$ cat config.mk
export PLATFORM = asap7
export DESIGN_NAME = tff_toggle_sched_flat
export DESIGN_NICKNAME = d
export VERILOG_FILES = /design/src/rtl/tff_toggle_sched_if.sv /design/src/rtl/tff_toggle_sched.sv /design/src/flat_wrapper.sv
export SDC_FILE = /design/constraint.sdc
export NUM_CORES = 1
export LEC_CHECK = 0
export BUFFER_PORTS_ARGS = -buffer_cell BUFx2_ASAP7_75t_R
export CAP_MARGIN = 0
export CORE_ASPECT_RATIO = 0.75
export CORE_UTILIZATION = 35
export CORNER = WC
export CTS_BUF_LIST = BUFx16f_ASAP7_75t_R
export DETAILED_ROUTE_END_ITERATION = 7
export MAX_ROUTING_LAYER = M5
export PLACE_DENSITY = 0.62
export SYNTH_ARGS = -nofsm -noshare
export SYNTH_HDL_FRONTEND = slang
export SYNTH_SLANG_ARGS = --single-unit
$ cat constraint.sdc
# times in ps, capacitances in fF
create_clock -name clk -period 540 [get_ports clk]
set_input_delay 0 -clock clk [delete_from_list [all_inputs] [get_ports clk]]
set_output_delay 0 -clock clk [all_outputs]
set_load 0.5 [all_outputs]
$ cat src/rtl/tff_toggle_sched_if.sv
// Bus between the T-flip-flop bank scheduler and its clients/bank.
// The master side is the scheduler; the slave side is the client logic
// plus the bank's q feedback.
// Optional build macro: TFF_SCHED_CHECK_EN adds the sticky err signal.
interface tff_toggle_sched_if #(
  parameter int NREQ  = 4,
  parameter int WIDTH = 8
);
  localparam int IDW = $clog2(NREQ);

  logic [NREQ-1:0]       req;
  logic [NREQ*WIDTH-1:0] mask;
  logic [WIDTH-1:0]      t_out;
  logic [NREQ-1:0]       ack;
  logic [IDW-1:0]        grant_id;
  logic                  busy;
  logic [WIDTH-1:0]      q_in;
`ifdef TFF_SCHED_CHECK_EN
  logic                  err;
`endif

`ifdef TFF_SCHED_CHECK_EN
  modport master (
    input  req, mask, q_in,
    output t_out, ack, grant_id, busy, err
  );

  modport slave (
    output req, mask, q_in,
    input  t_out, ack, grant_id, busy, err
  );
`else
  modport master (
    input  req, mask, q_in,
    output t_out, ack, grant_id, busy
  );

  modport slave (
    output req, mask, q_in,
    input  t_out, ack, grant_id, busy
  );
`endif

endinterface

$ cat src/rtl/tff_toggle_sched.sv
// Round-robin scheduler sharing one bank of WIDTH T flip-flops among NREQ
// requesters. Each grant runs IDLE -> TOGGLE -> ACK: the captured mask is
// driven on t_out for one cycle, then the winner gets a one-cycle ack.
// All outputs are registered; rst is asynchronous and active-low.
// Optional build macro: TFF_SCHED_CHECK_EN snapshots q at grant and flags a
// sticky err if the bank did not end up at snapshot ^ mask.
module tff_toggle_sched #(
  parameter int NREQ  = 4,
  parameter int WIDTH = 8
) (
  input  logic                clk,
  input  logic                rst,
  tff_toggle_sched_if.master  bus
);

  localparam int IDW = $clog2(NREQ);
  localparam int SW  = IDW + 1;

  typedef enum logic [1:0] {
    IDLE   = 2'd0,
    TOGGLE = 2'd1,
    ACK    = 2'd2
  } state_e;

  state_e           state_q, state_d;
  logic [IDW-1:0]   rr_ptr_q, rr_ptr_d;
  logic [IDW-1:0]   grant_id_q, grant_id_d;
  logic [WIDTH-1:0] t_out_q, t_out_d;
  logic [WIDTH-1:0] mask_r_q, mask_r_d;
  logic [NREQ-1:0]  ack_q, ack_d;
  logic             busy_q, busy_d;

  // Per-requester view of the flat mask bus.
  logic [WIDTH-1:0] mask_a [NREQ];

  for (genvar i = 0; i < NREQ; i++) begin : g_mask
    assign mask_a[i] = bus.mask[i*WIDTH +: WIDTH];
  end

  logic             pick_vld;
  logic [IDW-1:0]   pick_id;
  logic [WIDTH-1:0] pick_mask;
  logic [SW-1:0]    scan_sum;
  logic [IDW-1:0]   scan_idx;

  // Round-robin pick: first asserted req scanning up from rr_ptr, wrapping.
  always_comb begin
    pick_vld  = 1'b0;
    pick_id   = '0;
    pick_mask = '0;
    scan_sum  = '0;
    scan_idx  = '0;
    for (int k = 0; k < NREQ; k++) begin
      scan_sum = {1'b0, rr_ptr_q} + SW'(k);
      if (scan_sum >= SW'(NREQ)) begin
        scan_sum = scan_sum - SW'(NREQ);
      end
      scan_idx = scan_sum[IDW-1:0];
      if (!pick_vld && bus.req[scan_idx]) begin
        pick_vld  = 1'b1;
        pick_id   = scan_idx;
        pick_mask = mask_a[scan_idx];
      end
    end
  end

  // Sequence FSM next state and registered-output next values.
  always_comb begin
    state_d    = state_q;
    rr_ptr_d   = rr_ptr_q;
    grant_id_d = grant_id_q;
    mask_r_d   = mask_r_q;
    t_out_d    = '0;
    ack_d      = '0;
    unique case (state_q)
      IDLE: begin
        // req is only looked at here, so later req/mask changes are ignored.
        if (pick_vld) begin
          state_d    = TOGGLE;
          grant_id_d = pick_id;
          mask_r_d   = pick_mask;
          t_out_d    = pick_mask;
        end
      end
      TOGGLE: begin
        state_d             = ACK;
        ack_d[grant_id_q]   = 1'b1;
      end
      ACK: begin
        state_d  = IDLE;
        rr_ptr_d = (grant_id_q == IDW'(NREQ - 1)) ? '0 : grant_id_q + IDW'(1);
      end
      default: begin
        state_d = IDLE;
      end
    endcase
    busy_d = (state_d != IDLE);
  end

  // Control state and outputs; async reset clears t_out/ack immediately.
  always_ff @(posedge clk or negedge rst) begin
    if (!rst) begin
      state_q    <= IDLE;
      rr_ptr_q   <= '0;
      grant_id_q <= '0;
      t_out_q    <= '0;
      ack_q      <= '0;
      busy_q     <= 1'b0;
    end else begin
      state_q    <= state_d;
      rr_ptr_q   <= rr_ptr_d;
      grant_id_q <= grant_id_d;
      t_out_q    <= t_out_d;
      ack_q      <= ack_d;
      busy_q     <= busy_d;
    end
  end

  // Captured mask is pure data and is always rewritten at grant.
  always_ff @(posedge clk) begin
    mask_r_q <= mask_r_d;
  end

  assign bus.t_out    = t_out_q;
  assign bus.ack      = ack_q;
  assign bus.grant_id = grant_id_q;
  assign bus.busy     = busy_q;

`ifdef TFF_SCHED_CHECK_EN
  logic [WIDTH-1:0] q_snap_q, q_snap_d;
  logic             err_q, err_d;

  // Snapshot at grant; in ACK the bank must read back snapshot ^ mask.
  always_comb begin
    q_snap_d = q_snap_q;
    err_d    = err_q;
    if (state_q == IDLE && pick_vld) begin
      q_snap_d = bus.q_in;
    end
    if (state_q == ACK && bus.q_in != (q_snap_q ^ mask_r_q)) begin
      err_d = 1'b1;
    end
  end

  // Sticky error flag, cleared only by reset.
  always_ff @(posedge clk or negedge rst) begin
    if (!rst) begin
      err_q <= 1'b0;
    end else begin
      err_q <= err_d;
    end
  end

  // Snapshot register is data and needs no reset.
  always_ff @(posedge clk) begin
    q_snap_q <= q_snap_d;
  end

  assign bus.err = err_q;
`else
  // Bank feedback only matters for the readback check.
  logic unused_q_in;
  assign unused_q_in = ^bus.q_in;
`endif

endmodule

$ cat src/flat_wrapper.sv
// flat-port wrapper written by rule: the top's interface ports become plain ports
module tff_toggle_sched_flat 
#(
  parameter int NREQ  = 4,
  parameter int WIDTH = 8
)
  (clk, rst, bus_req, bus_mask, bus_q_in, bus_t_out, bus_ack, bus_grant_id, bus_busy);
  tff_toggle_sched_if #(.NREQ(NREQ), .WIDTH(WIDTH)) bus_i ();
  input  logic clk;
  input  logic rst;
  input wire logic [$bits(bus_i.req)-1:0] bus_req;
  input wire logic [$bits(bus_i.mask)-1:0] bus_mask;
  input wire logic [$bits(bus_i.q_in)-1:0] bus_q_in;
  output wire logic [$bits(bus_i.t_out)-1:0] bus_t_out;
  output wire logic [$bits(bus_i.ack)-1:0] bus_ack;
  output wire logic [$bits(bus_i.grant_id)-1:0] bus_grant_id;
  output wire logic [$bits(bus_i.busy)-1:0] bus_busy;
  assign bus_i.req = bus_req;
  assign bus_i.mask = bus_mask;
  assign bus_i.q_in = bus_q_in;
  assign bus_t_out = bus_i.t_out;
  assign bus_ack = bus_i.ack;
  assign bus_grant_id = bus_i.grant_id;
  assign bus_busy = bus_i.busy;
  tff_toggle_sched #(.NREQ(NREQ), .WIDTH(WIDTH)) u_core (.clk(clk), .rst(rst), .bus(bus_i));
endmodule
Yosys cells after proc, flatten, opt, wreduce, memory -nomap -nowiden --
Cells that the tools add are included.
Operators by class: add/sub/neg operators 8, $lt $le $gt $ge 14, equal/unequal tests 3, mux-type cells 44, bitwise logic cells 4, reduce and logical (&&, ||, !) cells 10
Operators with widths (count):
- $mux 8 | 14
- $bmux 8 s2 | 4
- $ge 3x3->1 const B | 7
- $mux 2 | 10
- $lt 2x3->1 const B | 5
- $not 2->3 | 4
- $mux 1 | 9
- $bmux 1 s2 | 4
- $sub 2x1->2 const B | 4
- $add 2x2->3 const B | 2
- $eq 2x2->1 const B | 2
- $logic_and 1x1->1 | 4
- $mux 4 | 1
- $pmux 2 s2 | 1
- $add 2x1->3 const B | 1
- $ge 2x3->1 const B | 1
- $logic_not 1->1 | 3
- $add 2x1->2 const B | 1
- $demux 1 s2 | 1
- $eq 2x1->1 const B | 1
- $ge 2x1->1 const B | 1
- $logic_not 2->1 | 1
- $reduce_and 2->1 | 1
- $reduce_bool 2->1 | 1
Storage, ports and cells: flip-flop bits (word level) 19, input port bits 46, output and inout port bits 15

Logic depth before layout (Yosys ltp) --
Gate-level depths: netlist of the first run.
depth after elaboration 17, gate-level depth with buffers 8, gate-level depth less buffers 5

Worst setup path after synthesis of the first run --
No wires, ideal clock.
path type flip-flop to flip-flop, from register u_core.rr_ptr_q[1], to register u_core.t_out_q[0], in the netlist u_core.bus.t_out[0], arrival time 366.2 ps, slack 139.2 ps, cell stages (with the launch flop) 6, path buffers 0, clock period less this slack 400.8 ps, cell sequence DFFASRHQNx1 OR2x2 OR5x1 NAND2x2 OA211x2 AO211x2
Between the ends: cells in the longest elaborated chain, start to end 16, elaborated cells between the ends (all ways) 55, classes of those cells 7 x add/sub; 4 x order compare; 34 x mux; 4 x bitwise; 6 x reduce/logical
RTL lines:
- start, declared | RTL line tff_toggle_sched.sv:26 | logic [IDW-1:0] rr_ptr_q, rr_ptr_d;
- start signal, assigned | RTL line tff_toggle_sched.sv:111 | rr_ptr_q <= rr_ptr_d;
- parallel branches: the longest is 14 deep, another holds $add 2x1->3
- $mux 8 * | RTL line tff_toggle_sched.sv:78 | if (pick_vld) begin
- $mux 8 * | RTL line tff_toggle_sched.sv:75 | unique case (state_q)
- named net u_core.t_out_d[0] | RTL line tff_toggle_sched.sv:28 | logic [WIDTH-1:0] t_out_q, t_out_d;
- end signal, assigned | RTL line tff_toggle_sched.sv:113 | t_out_q <= t_out_d;
- end, declared | RTL line tff_toggle_sched.sv:28
Mark *: on every way through the listed nets, which the timed path passes. The select of a mux whose other input is x is not followed. A chain may end at the register's enable or synchronous reset.

Worst setup path in the final report of the first run --
from register u_core.rr_ptr_q[0], to register u_core.t_out_q[0], in the netlist u_core.bus.t_out[0]
Same word-level chain as after synthesis.

==> impl_metrics.csv, run 1 <==
group,metric,value,unit
pwr,power.clock.fraction,0.119,
pwr,netSwitchingFraction,0.417,
synthesis,ys_warn_count,1,
critical_path,critPathLaunchType,"flip-flop",
floorplan,core,94.0,µm²
synthesis,synth_top_area_cell,"DFFASRHQNx1",
critical_path,cp_data_arrival_time,501,ps
finish,layout.area.seq,7.20,µm²
global_routing,grt_first_pass_wirelength,1140,µm
pwr,powerDensity,8840,nW/µm²
floorplan,die_width,13.3,µm
global_routing,first_global_vias,2386,
floorplan,placement_rows,31,
critical_path,ff2ff_setup_slack,81,ps
placement,place_hpwl,539,µm
finish,diodes,0,
placement,buffer_ports.inserted,52,
timing,timing.slew.headroom,0.602,
drt,antenna_left,0,
pwr,internal-power,0.206,mW
global_routing,grt_max_degree,46,
drt,vias,2707,
timing,report.final.setup_viol,0,
pwr,power_switching,0.147,mW
synthesis,netlist_top_cells_area,"DFFASRHQNx1 22%, AO211x2 12%, AND2x2 8.9%",
cts,cts_buffer_depth,2,
placement,routabilityCongestion,0.583,
timing,layout_skew,2.03,ps
pwr,irDropWorstVdd,4.79,mV
synthesis,yosys_register_bits,19,
timing,rsz0062_at_grt,"false",
drt,detail_route.drc_violations,0,
finish,filler_cell_count,496,
drt,drt-vias-per-instance,7.10,
finish,layout-area-overhead-vs-synth,19.6,%
critical_path,worstReg2RegEnd,"u_core.bus.t_out[0]",
drt,first_iter_violations,56,
timing,achievable-frequency,2180,MHz
cts,cts-resized-gates,0,
drt,totalWireLength,700,µm
cts,cts_num_sinks,19,
synthesis,synth_sequential_area_ratio,0.215,
pwr,pwr-share-comb,0.721,
flow_run,drv.max_cap_violation_count,0,
timing,final-hold-violation-count,0,
critical_path,endpoint_kind,"flip-flop",
drt,routedWlPerCell,1.84,µm
synthesis,number_of_distinct_library_cells_after_synthesis,32,
pwr,seqPwrFrac,0.160,
global_routing,grt_use_total,0.0797,
cts,post-cts-setup-buffer-count,0,
cts,htreeDepth,1,
finish,drive_above_1_share,0.555,
drt,m4RoutedLength,49,µm
synthesis,yosys.area.top_type_share,0.215,
synthesis,postSynthCellCount,255,
floorplan,die-height,10.5,µm
timing,report.final.slew_viol_count,0,
cts,cts_tree,"built",
critical_path,critPathRequiredTime,582,ps
synthesis,syn-cell-area,33.5,µm²
cts,buffer_cell_driving_the_clock_tree_root,"BUFx16f",
critical_path,critical_path.reg2reg.startpoint,"u_core.rr_ptr_q[0]",
finish,nNetsFinal,366,
status,status,"complete, no violations",
critical_path,worst_r2r_path_depth,6,
synthesis,post_synth.cell_area_avg,0.131,µm²
drt,m3WireLength,296,µm
cts,clkTransAtPathRegs,14,ps
drt,wl_m2,325,µm
floorplan,top_level_ports,61,
critical_path,worst-setup-path-type,"reg -> reg",
drt,drtPass1Iterations,4,
cts,insertion_delay,50,ps
finish,post-route-util,0.426,
finish,multi_input_gate_area,23.5,µm²
critical_path,critical_path_peak_fanout,45,
cts,cts_made_buffers,3,
timing,fin_tns_setup,0,ps
global_routing,globalRouteOverflowTotal,0,
pwr,p_leak,405,nW
timing,min_period_over_period,0.851,
cts,post_cts_hold_buffers,2,
timing,worst_slew_pin_slew,127,ps
floorplan,start_util,0.356,
hold_path,holdCritPathClass,"in -> async",
floorplan,die_area,139,µm²
timing,timing.final.crit_period,459,ps
-- worst max-delay path, cell delays in order, from the launching register on --
cell and delay (ps):
DFFASRHQNx1 104, BUFx5 75, OR2x2 51, OA211x2 57
OR2x2 52, AO222x2 68, AO211x2 39
-- synthesized netlist by cell type --
library cell,n
AND2x2,34
AND3x1,11
AO211x2,17
AO21x1,19
AO222x2,7
AO22x1,1
AOI211x1,14
AOI21x1,22
AOI22x1,1
BUFx2,13
BUFx3,4
BUFx6f,3
DFFASRHQNx1,19
INVx1,22
INVx2,1
NAND2x1,2
NAND2x2,1
NOR2x1,3
OA211x2,21
OA21x2,19
OA221x2,1
OA22x2,1
OA31x2,1
OA33x2,1
OAI21x1,1
OR2x2,5
OR3x1,4
OR4x1,2
OR5x1,2
TIEHIx1,1
XNOR2x2,1
XOR2x2,1
-- area by class of cell --
type	instances	area share
Multi-Input combinational cell	192	0.586
Clock buffer	3	0.0241
Inverter	23	0.0262
Timing Repair Buffer	62	0.116
Sequential cell	19	0.180
Clock inverter	1	0.00109
Tie cell	19	0.0208
Tap cell	62	0.0452
-- power groups by stage --
stage | Clock [mW] | Sequential [mW] | Combinational [mW]
6_report | 0.0420 | 0.0565 | 0.255
2_1_floorplan | 0 | 0.0555 | 0.229
3_3_place_gp | 0 | 0.0568 | 0.254
3_5_place_dp | 0 | 0.0569 | 0.255
5_1_grt | 0.0440 | 0.0576 | 0.268
4_1_cts | 0.0424 | 0.0567 | 0.256
-- logic make-up after synthesis --
logic type / after synthesis / synth area share
other cells: 1 / 0.00131
flops: 19 / 0.215
xor+xnor: 2 / 0.00959
buf+inv: 43 / 0.0824
compound gates: 126 / 0.520
simple gates: 64 / 0.172
-- stage by stage --
step                total power [mW]  instances  cell area, µm²  worst slack (ps)  hold WS [ps]
floorplan                      0.284        273            34.2               139         -28.2
global placement               0.310        375            38.9              81.4          24.6
detailed placement             0.312        375            38.9              84.7          25.5
CTS                            0.355        381            40.0              80.6          15.7
finish                         0.353        381            40.0              80.6          13.7
global route                   0.370        381            40.0              69.6          17.0
-- worst max-delay path by stage --
| stage | startpoint | end | slack (ps) | depth (start not counted) |
|---|---|---|---|---|
| after CTS | u_core.rr_ptr_q[0] | u_core.bus.t_out[4] | 81 | 6 |
| final | u_core.rr_ptr_q[0] | u_core.bus.t_out[0] | 81 | 6 |
| after global routing | u_core.rr_ptr_q[0] | u_core.bus.t_out[4] | 70 | 6 |
| after detailed placement | u_core.rr_ptr_q[0] | u_core.bus.t_out[4] | 85 | 6 |
| after global placement | u_core.rr_ptr_q[0] | u_core.bus.t_out[4] | 81 | 6 |
| after floorplan | u_core.rr_ptr_q[1] | u_core.bus.t_out[0] | 139 | 5 |
-- cells in the final DEF, fill, tap and decap left out, drive strengths merged --
cell | netlist | routed
NOR2 | 3 | 3
AO22 | 1 | 1
AND3 | 11 | 11
OA221 | 1 | 1
OA22 | 1 | 1
XOR2 | 1 | 1
OA33 | 1 | 1
XNOR2 | 1 | 1
AO211 | 17 | 17
OA31 | 1 | 1
AOI21 | 22 | 22
AO21 | 19 | 19
OAI21 | 1 | 1
OA211 | 21 | 21
BUF | 20 | 65
OA21 | 19 | 19
NAND2 | 3 | 3
DFFASRHQN | 19 | 19
INV | 23 | 24
TIEHI | 1 | 19
OR2 | 5 | 5
AO222 | 7 | 7
OR4 | 2 | 2
OR5 | 2 | 2
OR3 | 4 | 4
AOI211 | 14 | 14
AOI22 | 1 | 1
AND2 | 34 | 34
-- routing by layer --
layer,global-route usage,vias to the layer above,share of wire
M5,0.0195,0,0.041
M1,-,1062,-
M3,0.101,128,0.42
M2,0.166,1490,0.46
M7,-,-,0
M4,0.0142,27,0.070
M6,-,0,0
-- flip-flops by register name, indices dropped and copies added, names as in the netlist --
register / cells
u_core.bus.ack: 4
u_core.bus.busy: 1
u_core.bus.grant_id: 2
u_core.bus.t_out: 8
u_core.rr_ptr_q: 2
u_core.state_q: 2
(Power assumes the default switching activity.)
==> run 2: changes to the inputs <==
--- a/config.mk
+++ b/config.mk
@@ -12,6 +12,7 @@
 export CORNER = WC
 export CTS_BUF_LIST = BUFx16f_ASAP7_75t_R
 export DETAILED_ROUTE_END_ITERATION = 7
+export GPL_TIMING_DRIVEN = 0
 export MAX_ROUTING_LAYER = M5
 export PLACE_DENSITY = 0.62
 export SYNTH_ARGS = -nofsm -noshare
==> constraint.sdc (replaced) <==
# times in ps, capacitances in fF
create_clock -name clk -period 540 [get_ports clk]
set_input_delay 27 -clock clk [delete_from_list [all_inputs] [get_ports clk]]
set_output_delay 27 -clock clk [all_outputs]
set_load 0.5 [all_outputs]
==> run 2 against run 1 <==
First-iteration DRC count is 54% lower. Routed wire length is 19% higher. Die area stayed put. Largest cell class unchanged. Non-clock buffer count is 11 higher. Final cell count is 2.9% higher. Fmax is 3.0% higher. Clock power hardly changed. Sequential power hardly changed. Count of clock-buffer cells in the layout stayed put. Critical path type unchanged.
==> impl_metrics.csv, run 2 (synthesized netlist as in run 1, its figures left out) <==
group,metric,value,unit
status,status,"complete, no violations",
global_routing,globalRouteOverflowTotal,0,
floorplan,top_level_ports,61,
floorplan,placement_rows,31,
pwr,powerDensity,9160,nW/µm²
floorplan,core,94.0,µm²
timing,worst_slew_pin_slew,122,ps
critical_path,endpoint_kind,"flip-flop",
pwr,power.clock.fraction,0.111,
critical_path,critical_path.reg2reg.startpoint,"u_core.rr_ptr_q[1]",
critical_path,critPathLaunchType,"flip-flop",
critical_path,critical_path_peak_fanout,10,
cts,cts_tree,"built",
pwr,p_leak,420,nW
drt,antenna_left,0,
critical_path,worst_r2r_path_depth,6,
cts,post-cts-setup-buffer-count,0,
drt,routedWlPerCell,2.13,µm
finish,largest_register_ff_count,8,
cts,cts_made_buffers,3,
critical_path,critPathRequiredTime,554,ps
finish,layout.cells.most_common,"BUFx2",
finish,finalInstanceArea,40.9,µm²
global_routing,first_global_vias,2657,
pwr,netSwitchingFraction,0.424,
finish,diodes,0,
pwr,total_power,0.375,mW
finish,final_cell_mix,"66 x BUFx2, 34 x AND2x2, 23 x INVx1",
critical_path,critical_path.slowest_cell,"DFFASRHQNx1",
global_routing,grt_max_degree,20,
timing,report.final.slew_viol_count,0,
drt,first_iter_violations,26,
cts,clkTransAtPathRegs,13,ps
cts,cts_num_sinks,19,
pwr,seqPwrFrac,0.151,
placement,place_hpwl,640,µm
finish,nNetsFinal,377,
pwr,internal-power,0.216,mW
drt,drtPass1Iterations,3,
timing,rsz0062_at_grt,"false",
placement,detailed_place.area,39.8,µm²
cts,insertion_delay,50,ps
floorplan,start_util,0.356,
floorplan,die-height,10.5,µm
timing,achievable-frequency,2240,MHz
pwr,power_switching,0.159,mW
timing,timing.slew.headroom,0.619,
timing,report.final.setup_viol,0,
critical_path,crit_path_max_incr_delay,118,ps
timing,min_period_over_period,0.826,
hold_path,holdCritPathClass,"in -> async",
placement,buffer_ports.inserted,52,
floorplan,die_area,139,µm²
timing,fin_tns_setup,0,ps
critical_path,worst-setup-path-type,"reg -> reg",
timing,timing.final.crit_period,446,ps
drt,detail_route.drc_violations,0,
cts,htreeDepth,1,
critical_path,critical_path_cell_sequence,"BUFx2 > BUFx2 > OA21x2 > NOR2x1 > OA21x2 > AOI22x1",
critical_path,ff2ff_setup_slack,94,ps
drt,vias,2813,
pwr,pwr-share-comb,0.737,
pwr,irDropWorstVdd,5.14,mV
finish,layout-area-overhead-vs-synth,22.3,%
cts,buffer_cell_driving_the_clock_tree_root,"BUFx16f",
drt,drt-vias-per-instance,7.18,
timing,holdWs,18.2,ps
critical_path,cp_data_arrival_time,460,ps
cts,cts_buffer_depth,2,
critical_path,crit_path_from,"u_core.rr_ptr_q[1]",
floorplan,die_width,13.3,µm
finish,drive_above_1_share,0.567,
global_routing,grt_first_pass_wirelength,1300,µm
drt,totalWireLength,836,µm
critical_path,worstReg2RegEnd,"u_core.bus.grant_id[1]",
flow_run,drv.max_cap_violation_count,0,
global_routing,grt_use_total,0.0935,
timing,layout_skew,1.45,ps
placement,routabilityCongestion,0.631,
timing,final-hold-violation-count,0,
## run 2: cell types whose count changed in the layout (fill, tap and decap cells not counted)
cell,previous run,this run
BUFx3,1,4
INVx3,1,0
BUFx2,59,66
INVx1,22,23
BUFx6f,1,3
BUFx5,1,0
## run 2: how the worst max path moves through the flow
| stage | to | cells past startpoint |
|---|---|---|
| after floorplan | u_core.bus.t_out[0] | 5 |
| after global placement | u_core.bus.grant_id[1] | 6 |
| after detailed placement | u_core.bus.grant_id[1] | 6 |
| after CTS | u_core.bus.grant_id[1] | 6 |
| after global routing | u_core.bus.grant_id[1] | 6 |
| final | u_core.bus.grant_id[1] | 6 |
## run 2: worst max-delay path: cells and delay by family, from the launching register on
family,cells,cell delay [ps]
DFF,1,118
AOI/OAI and AO/OA,3,113
and+or+nand+nor,1,14
buffers and inverters,2,159
## run 2: area by class of cell
class	count	area, µm²
multi-input combinational	192	23.5
clock buffer	3	0.962
timing repair buffer	53	3.86
inverter	23	1.02
buffer	20	1.74
sequential	19	7.20
fill	504	53.1
clock inverter	1	0.0437
tap	62	1.81
tie	19	0.831
## run 2: per-layer routing
layer / wire length (µm) / up-vias / GRT usage
M1: - / 1084 / -
M6: 0 / 0 / -
M5: 26 / 0 / 0.0183
M3: 360 / 178 / 0.128
M7: 0 / - / -
M2: 367 / 1520 / 0.188
M4: 80 / 31 / 0.0165
## run 2: power groups by stage
stage	Clock (mW)	Sequential [mW]	Combinational (mW)
after floorplan	0	0.0555	0.229
after global placement	0	0.0570	0.274
after detailed placement	0	0.0570	0.276
after CTS	0.0422	0.0568	0.276
after global routing	0.0435	0.0575	0.289
final	0.0418	0.0567	0.277
## run 2: per-stage QoR
stage | utilization | setup WS [ps] | std cells
detailed placement | 0.424 | 96.7 | 387
finish | 0.435 | 93.8 | 392
CTS | 0.435 | 96.0 | 392
floorplan | - | 139 | 273
global route | 0.435 | 83.6 | 392
global placement | 0.424 | 95.7 | 387
## run 2: repair_timing
| action | in CTS | in global routing |
|---|---|---|
| hold endpoints to repair | 19 | 0 |
| hold buffers | 1 | 0 |
| endpoints found under the setup margin | 0 | 0 |
| resized for setup | 0 | 0 |
==> run 3: changes to the inputs <==
--- a/config.mk
+++ b/config.mk
@@ -5,6 +5,7 @@
 export SDC_FILE = /design/constraint.sdc
 export NUM_CORES = 1
 export LEC_CHECK = 0
+export ABC_AREA = 1
 export BUFFER_PORTS_ARGS = -buffer_cell BUFx2_ASAP7_75t_R
 export CAP_MARGIN = 0
 export CORE_ASPECT_RATIO = 0.75
==> constraint.sdc (replaced) <==
# times in ps, capacitances in fF
create_clock -name clk -period 460 [get_ports clk]
set_input_delay 23 -clock clk [delete_from_list [all_inputs] [get_ports clk]]
set_output_delay 23 -clock clk [all_outputs]
set_load 0.5 [all_outputs]
==> run 3 against run 2 <==
Total power rose by 67%. Setup slack got worse by 75 ps. Sequential share of layout area fell by 1.5 points. Core utilization rose by 0.77 points. Routed wire length fell by 4.1%. Combinational power rose by 85%. Critical endpoint is now u_core.bus.t_out[5]. Final cell count rose by 20%. Count of clock-buffer cells in the layout did not move. Final area rose by 9.1%. Die area rose by 6.5%. Critical path depth rose by 3. Via count fell by 1.3%.
==> impl_metrics.csv, run 3 <==
group,metric,value,unit
drt,vias,2777,
drt,antenna_left,0,
timing,holdWs,13.7,ps
timing,worst_slew_pin_slew,182,ps
synthesis,syn-cell-area,36.1,µm²
finish,final_cell_mix,"92 x NOR2x1, 62 x BUFx2, 49 x OAI21x1",
drt,routedWlPerCell,1.70,µm
pwr,p_leak,450,nW
placement,place_hpwl,647,µm
synthesis,postSynthCellCount,323,
synthesis,yosys.area.top_type_share,0.223,
synthesis,synth_sequential_area_ratio,0.200,
floorplan,start_util,0.358,
finish,diodes,0,
drt,drt-vias-per-instance,5.90,
drt,first_iter_violations,23,
timing,achievable-frequency,2270,MHz
synthesis,ys_warn_count,1,
drt,drtPass1Iterations,3,
timing,min_period_over_period,0.959,
timing,rsz0062_at_grt,"false",
cts,cts_num_sinks,19,
global_routing,grt_max_degree,20,
finish,drive_above_1_share,0.295,
critical_path,critical_path_peak_fanout,10,
critical_path,critPathLaunchType,"flip-flop",
floorplan,die-height,10.8,µm
synthesis,synth_compound_area_frac,0.269,
finish,layout-area-overhead-vs-synth,23.7,%
timing,timing.final.ws_setup,18.8,ps
critical_path,cp_data_arrival_time,452,ps
drt,totalWireLength,802,µm
flow_run,drv.max_cap_violation_count,0,
cts,cts_tree,"built",
timing,final-hold-violation-count,0,
synthesis,combinational_family_with_the_most_area_after_synthesis,"simple AND/OR/NAND/NOR gates",
critical_path,ff2ff_setup_slack,19,ps
timing,report.final.setup_viol,0,
global_routing,first_global_vias,2708,
floorplan,die_area,148,µm²
synthesis,yosys_register_bits,19,
synthesis,synth_ff_type,"DFFASRHQNx1",
global_routing,grt_first_pass_wirelength,1290,µm
floorplan,core,101,µm²
cts,htreeDepth,1,
synthesis,synth_top_cells_by_count,"92 x NOR2x1, 49 x OAI21x1, 33 x INVx1",
synthesis,yosys.area_share.adder,0,
timing,layout_skew,1.64,ps
timing,timing.final.crit_period,441,ps
pwr,irDropWorstVdd,3.06,mV
cts,buffer_cell_driving_the_clock_tree_root,"BUFx16f",
timing,report.final.slew_viol_count,0,
finish,nNetsFinal,454,
cts,cts_buffer_depth,2,
synthesis,synth_top_area_cell,"NOR2x1",
cts,cts_made_buffers,3,
floorplan,placement_rows,32,
global_routing,grt_use_total,0.0892,
cts,insertion_delay,50,ps
hold_path,holdCritPathClass,"in -> async",
synthesis,yosys.area_share.simple,0.417,
synthesis,number_of_distinct_library_cells_after_synthesis,27,
placement,routabilityCongestion,0.588,
critical_path,worst-setup-path-type,"reg -> reg",
floorplan,top_level_ports,61,
global_routing,globalRouteOverflowTotal,0,
status,status,"complete, no violations",
finish,post-route-util,0.443,
synthesis,synthXorXnorAreaFrac,0.00929,
timing,timing.slew.headroom,0.430,
placement,buffer_ports.inserted,52,
cts,clkTransAtPathRegs,14,ps
critical_path,critPathRequiredTime,471,ps
floorplan,die_width,13.7,µm
synthesis,postSynth.asyncResetShare,1.00,
finish,largest_register_ff_count,8,
critical_path,endpoint_kind,"flip-flop",
placement,pre_cts_slack,-14.4,ps
synthesis,synthMostInstantiatedCell,"NOR2x1",
synthesis,netlist_top_cells_area,"NOR2x1 22%, DFFASRHQNx1 20%, OAI21x1 16%",
finish,layout.cells.most_common,"NOR2x1",
drt,detail_route.drc_violations,0,
pwr,powerDensity,14000,nW/µm²
synthesis,post_synth.cell_area_avg,0.112,µm²
-- run 3: cell count changes in the layout (fill, tap and decap cells not counted), moves of 14 or more --
| cell | before | now |
|---|---|---|
| AOI211x1 | 14 | 0 |
| AO211x2 | 17 | 0 |
| OAI21x1 | 1 | 49 |
| AND2x2 | 34 | 16 |
| NAND2x1 | 2 | 28 |
| OA211x2 | 21 | 0 |
| NOR2x1 | 3 | 92 |
-- run 3: path summary, 6_finish.rpt --
| check | from | endpoint | cells past startpoint |
|---|---|---|---|
| worst max-delay path | u_core.rr_ptr_q[0] | u_core.bus.t_out[5] | 9 |
| worst max register to register | u_core.rr_ptr_q[0] | u_core.bus.t_out[5] | 9 |
| max in group asynchronous | rst | u_core.bus.t_out[3] | 2 |
| worst min register to register | u_core.state_q[0] | u_core.bus.busy | 2 |
| min in group clk | bus_mask[0] | u_core.bus.t_out[0] | 6 |
| worst min-delay path | rst | u_core.bus.ack[1] | 2 |
-- run 3: layout make-up --
class                      count  area (µm²)
fill                         543        56.1
clock buffer                   3       0.962
tap                           64        1.87
inverter                      38        1.85
sequential                    19        7.20
buffer                        15        2.01
timing repair buffer          62        4.75
tie                           19       0.831
clock inverter                 1      0.0437
multi-input combinational    250        25.1
-- run 3: per-layer routing --
layer  vias up  wire, µm  track usage
M7           -         0            -
M6           0         0            -
M5           0        16       0.0106
M4          26        58       0.0158
M3         119       358        0.134
M2        1465       368        0.170
M1        1167         -            -
-- run 3: cells by family after synthesis --
kind of cell	count (synthesis)
AOI/OAI and AO/OA	88
and+or+nand+nor	160
other	1
buffers and inverters	53
xor gates and xnor gates	2
DFF	19
-- run 3: metrics by stage --
step | power [mW] | TNS [ps] | area (µm²) | instances
after global placement | 0.551 | -60.6 | 42.5 | 457
final | 0.625 | 0 | 44.6 | 471
after CTS | 0.614 | 0 | 44.0 | 465
after floorplan | 0.487 | 0 | 36.9 | 341
after global routing | 0.654 | 0 | 44.6 | 471
after detailed placement | 0.554 | -57.1 | 42.5 | 457
-- run 3: timing repair --
action | 4_1_cts | 5_1_grt
resized for setup | 0 | 2
endpoints found under the hold margin | 19 | 0
endpoints found under the setup margin | 9 | 6
setup buffers | 3 | 6
cloned | 0 | 0
hold buffers | 1 | 0
pin swaps | 0 | 2
-- run 3: critical path, stage by stage, from the launching register on --
cell and delay [ps]:
DFFASRHQNx1 89, BUFx6f 39, BUFx12f 31, NAND2x1 29, AOI21x1 33, NOR2x2 33, INVx5 27, BUFx6f 41
OR3x1 51, AOI21x1 22
-- run 3: report_power, final --
| part | leakage (nW) | internal, mW | switching [mW] |
|---|---|---|---|
| clock network | 21.6 | 0.0355 | 0.0136 |
| logic | 388 | 0.207 | 0.305 |
| registers | 40.4 | 0.0553 | 0.00812 |
| total | 450 | 0.298 | 0.327 |
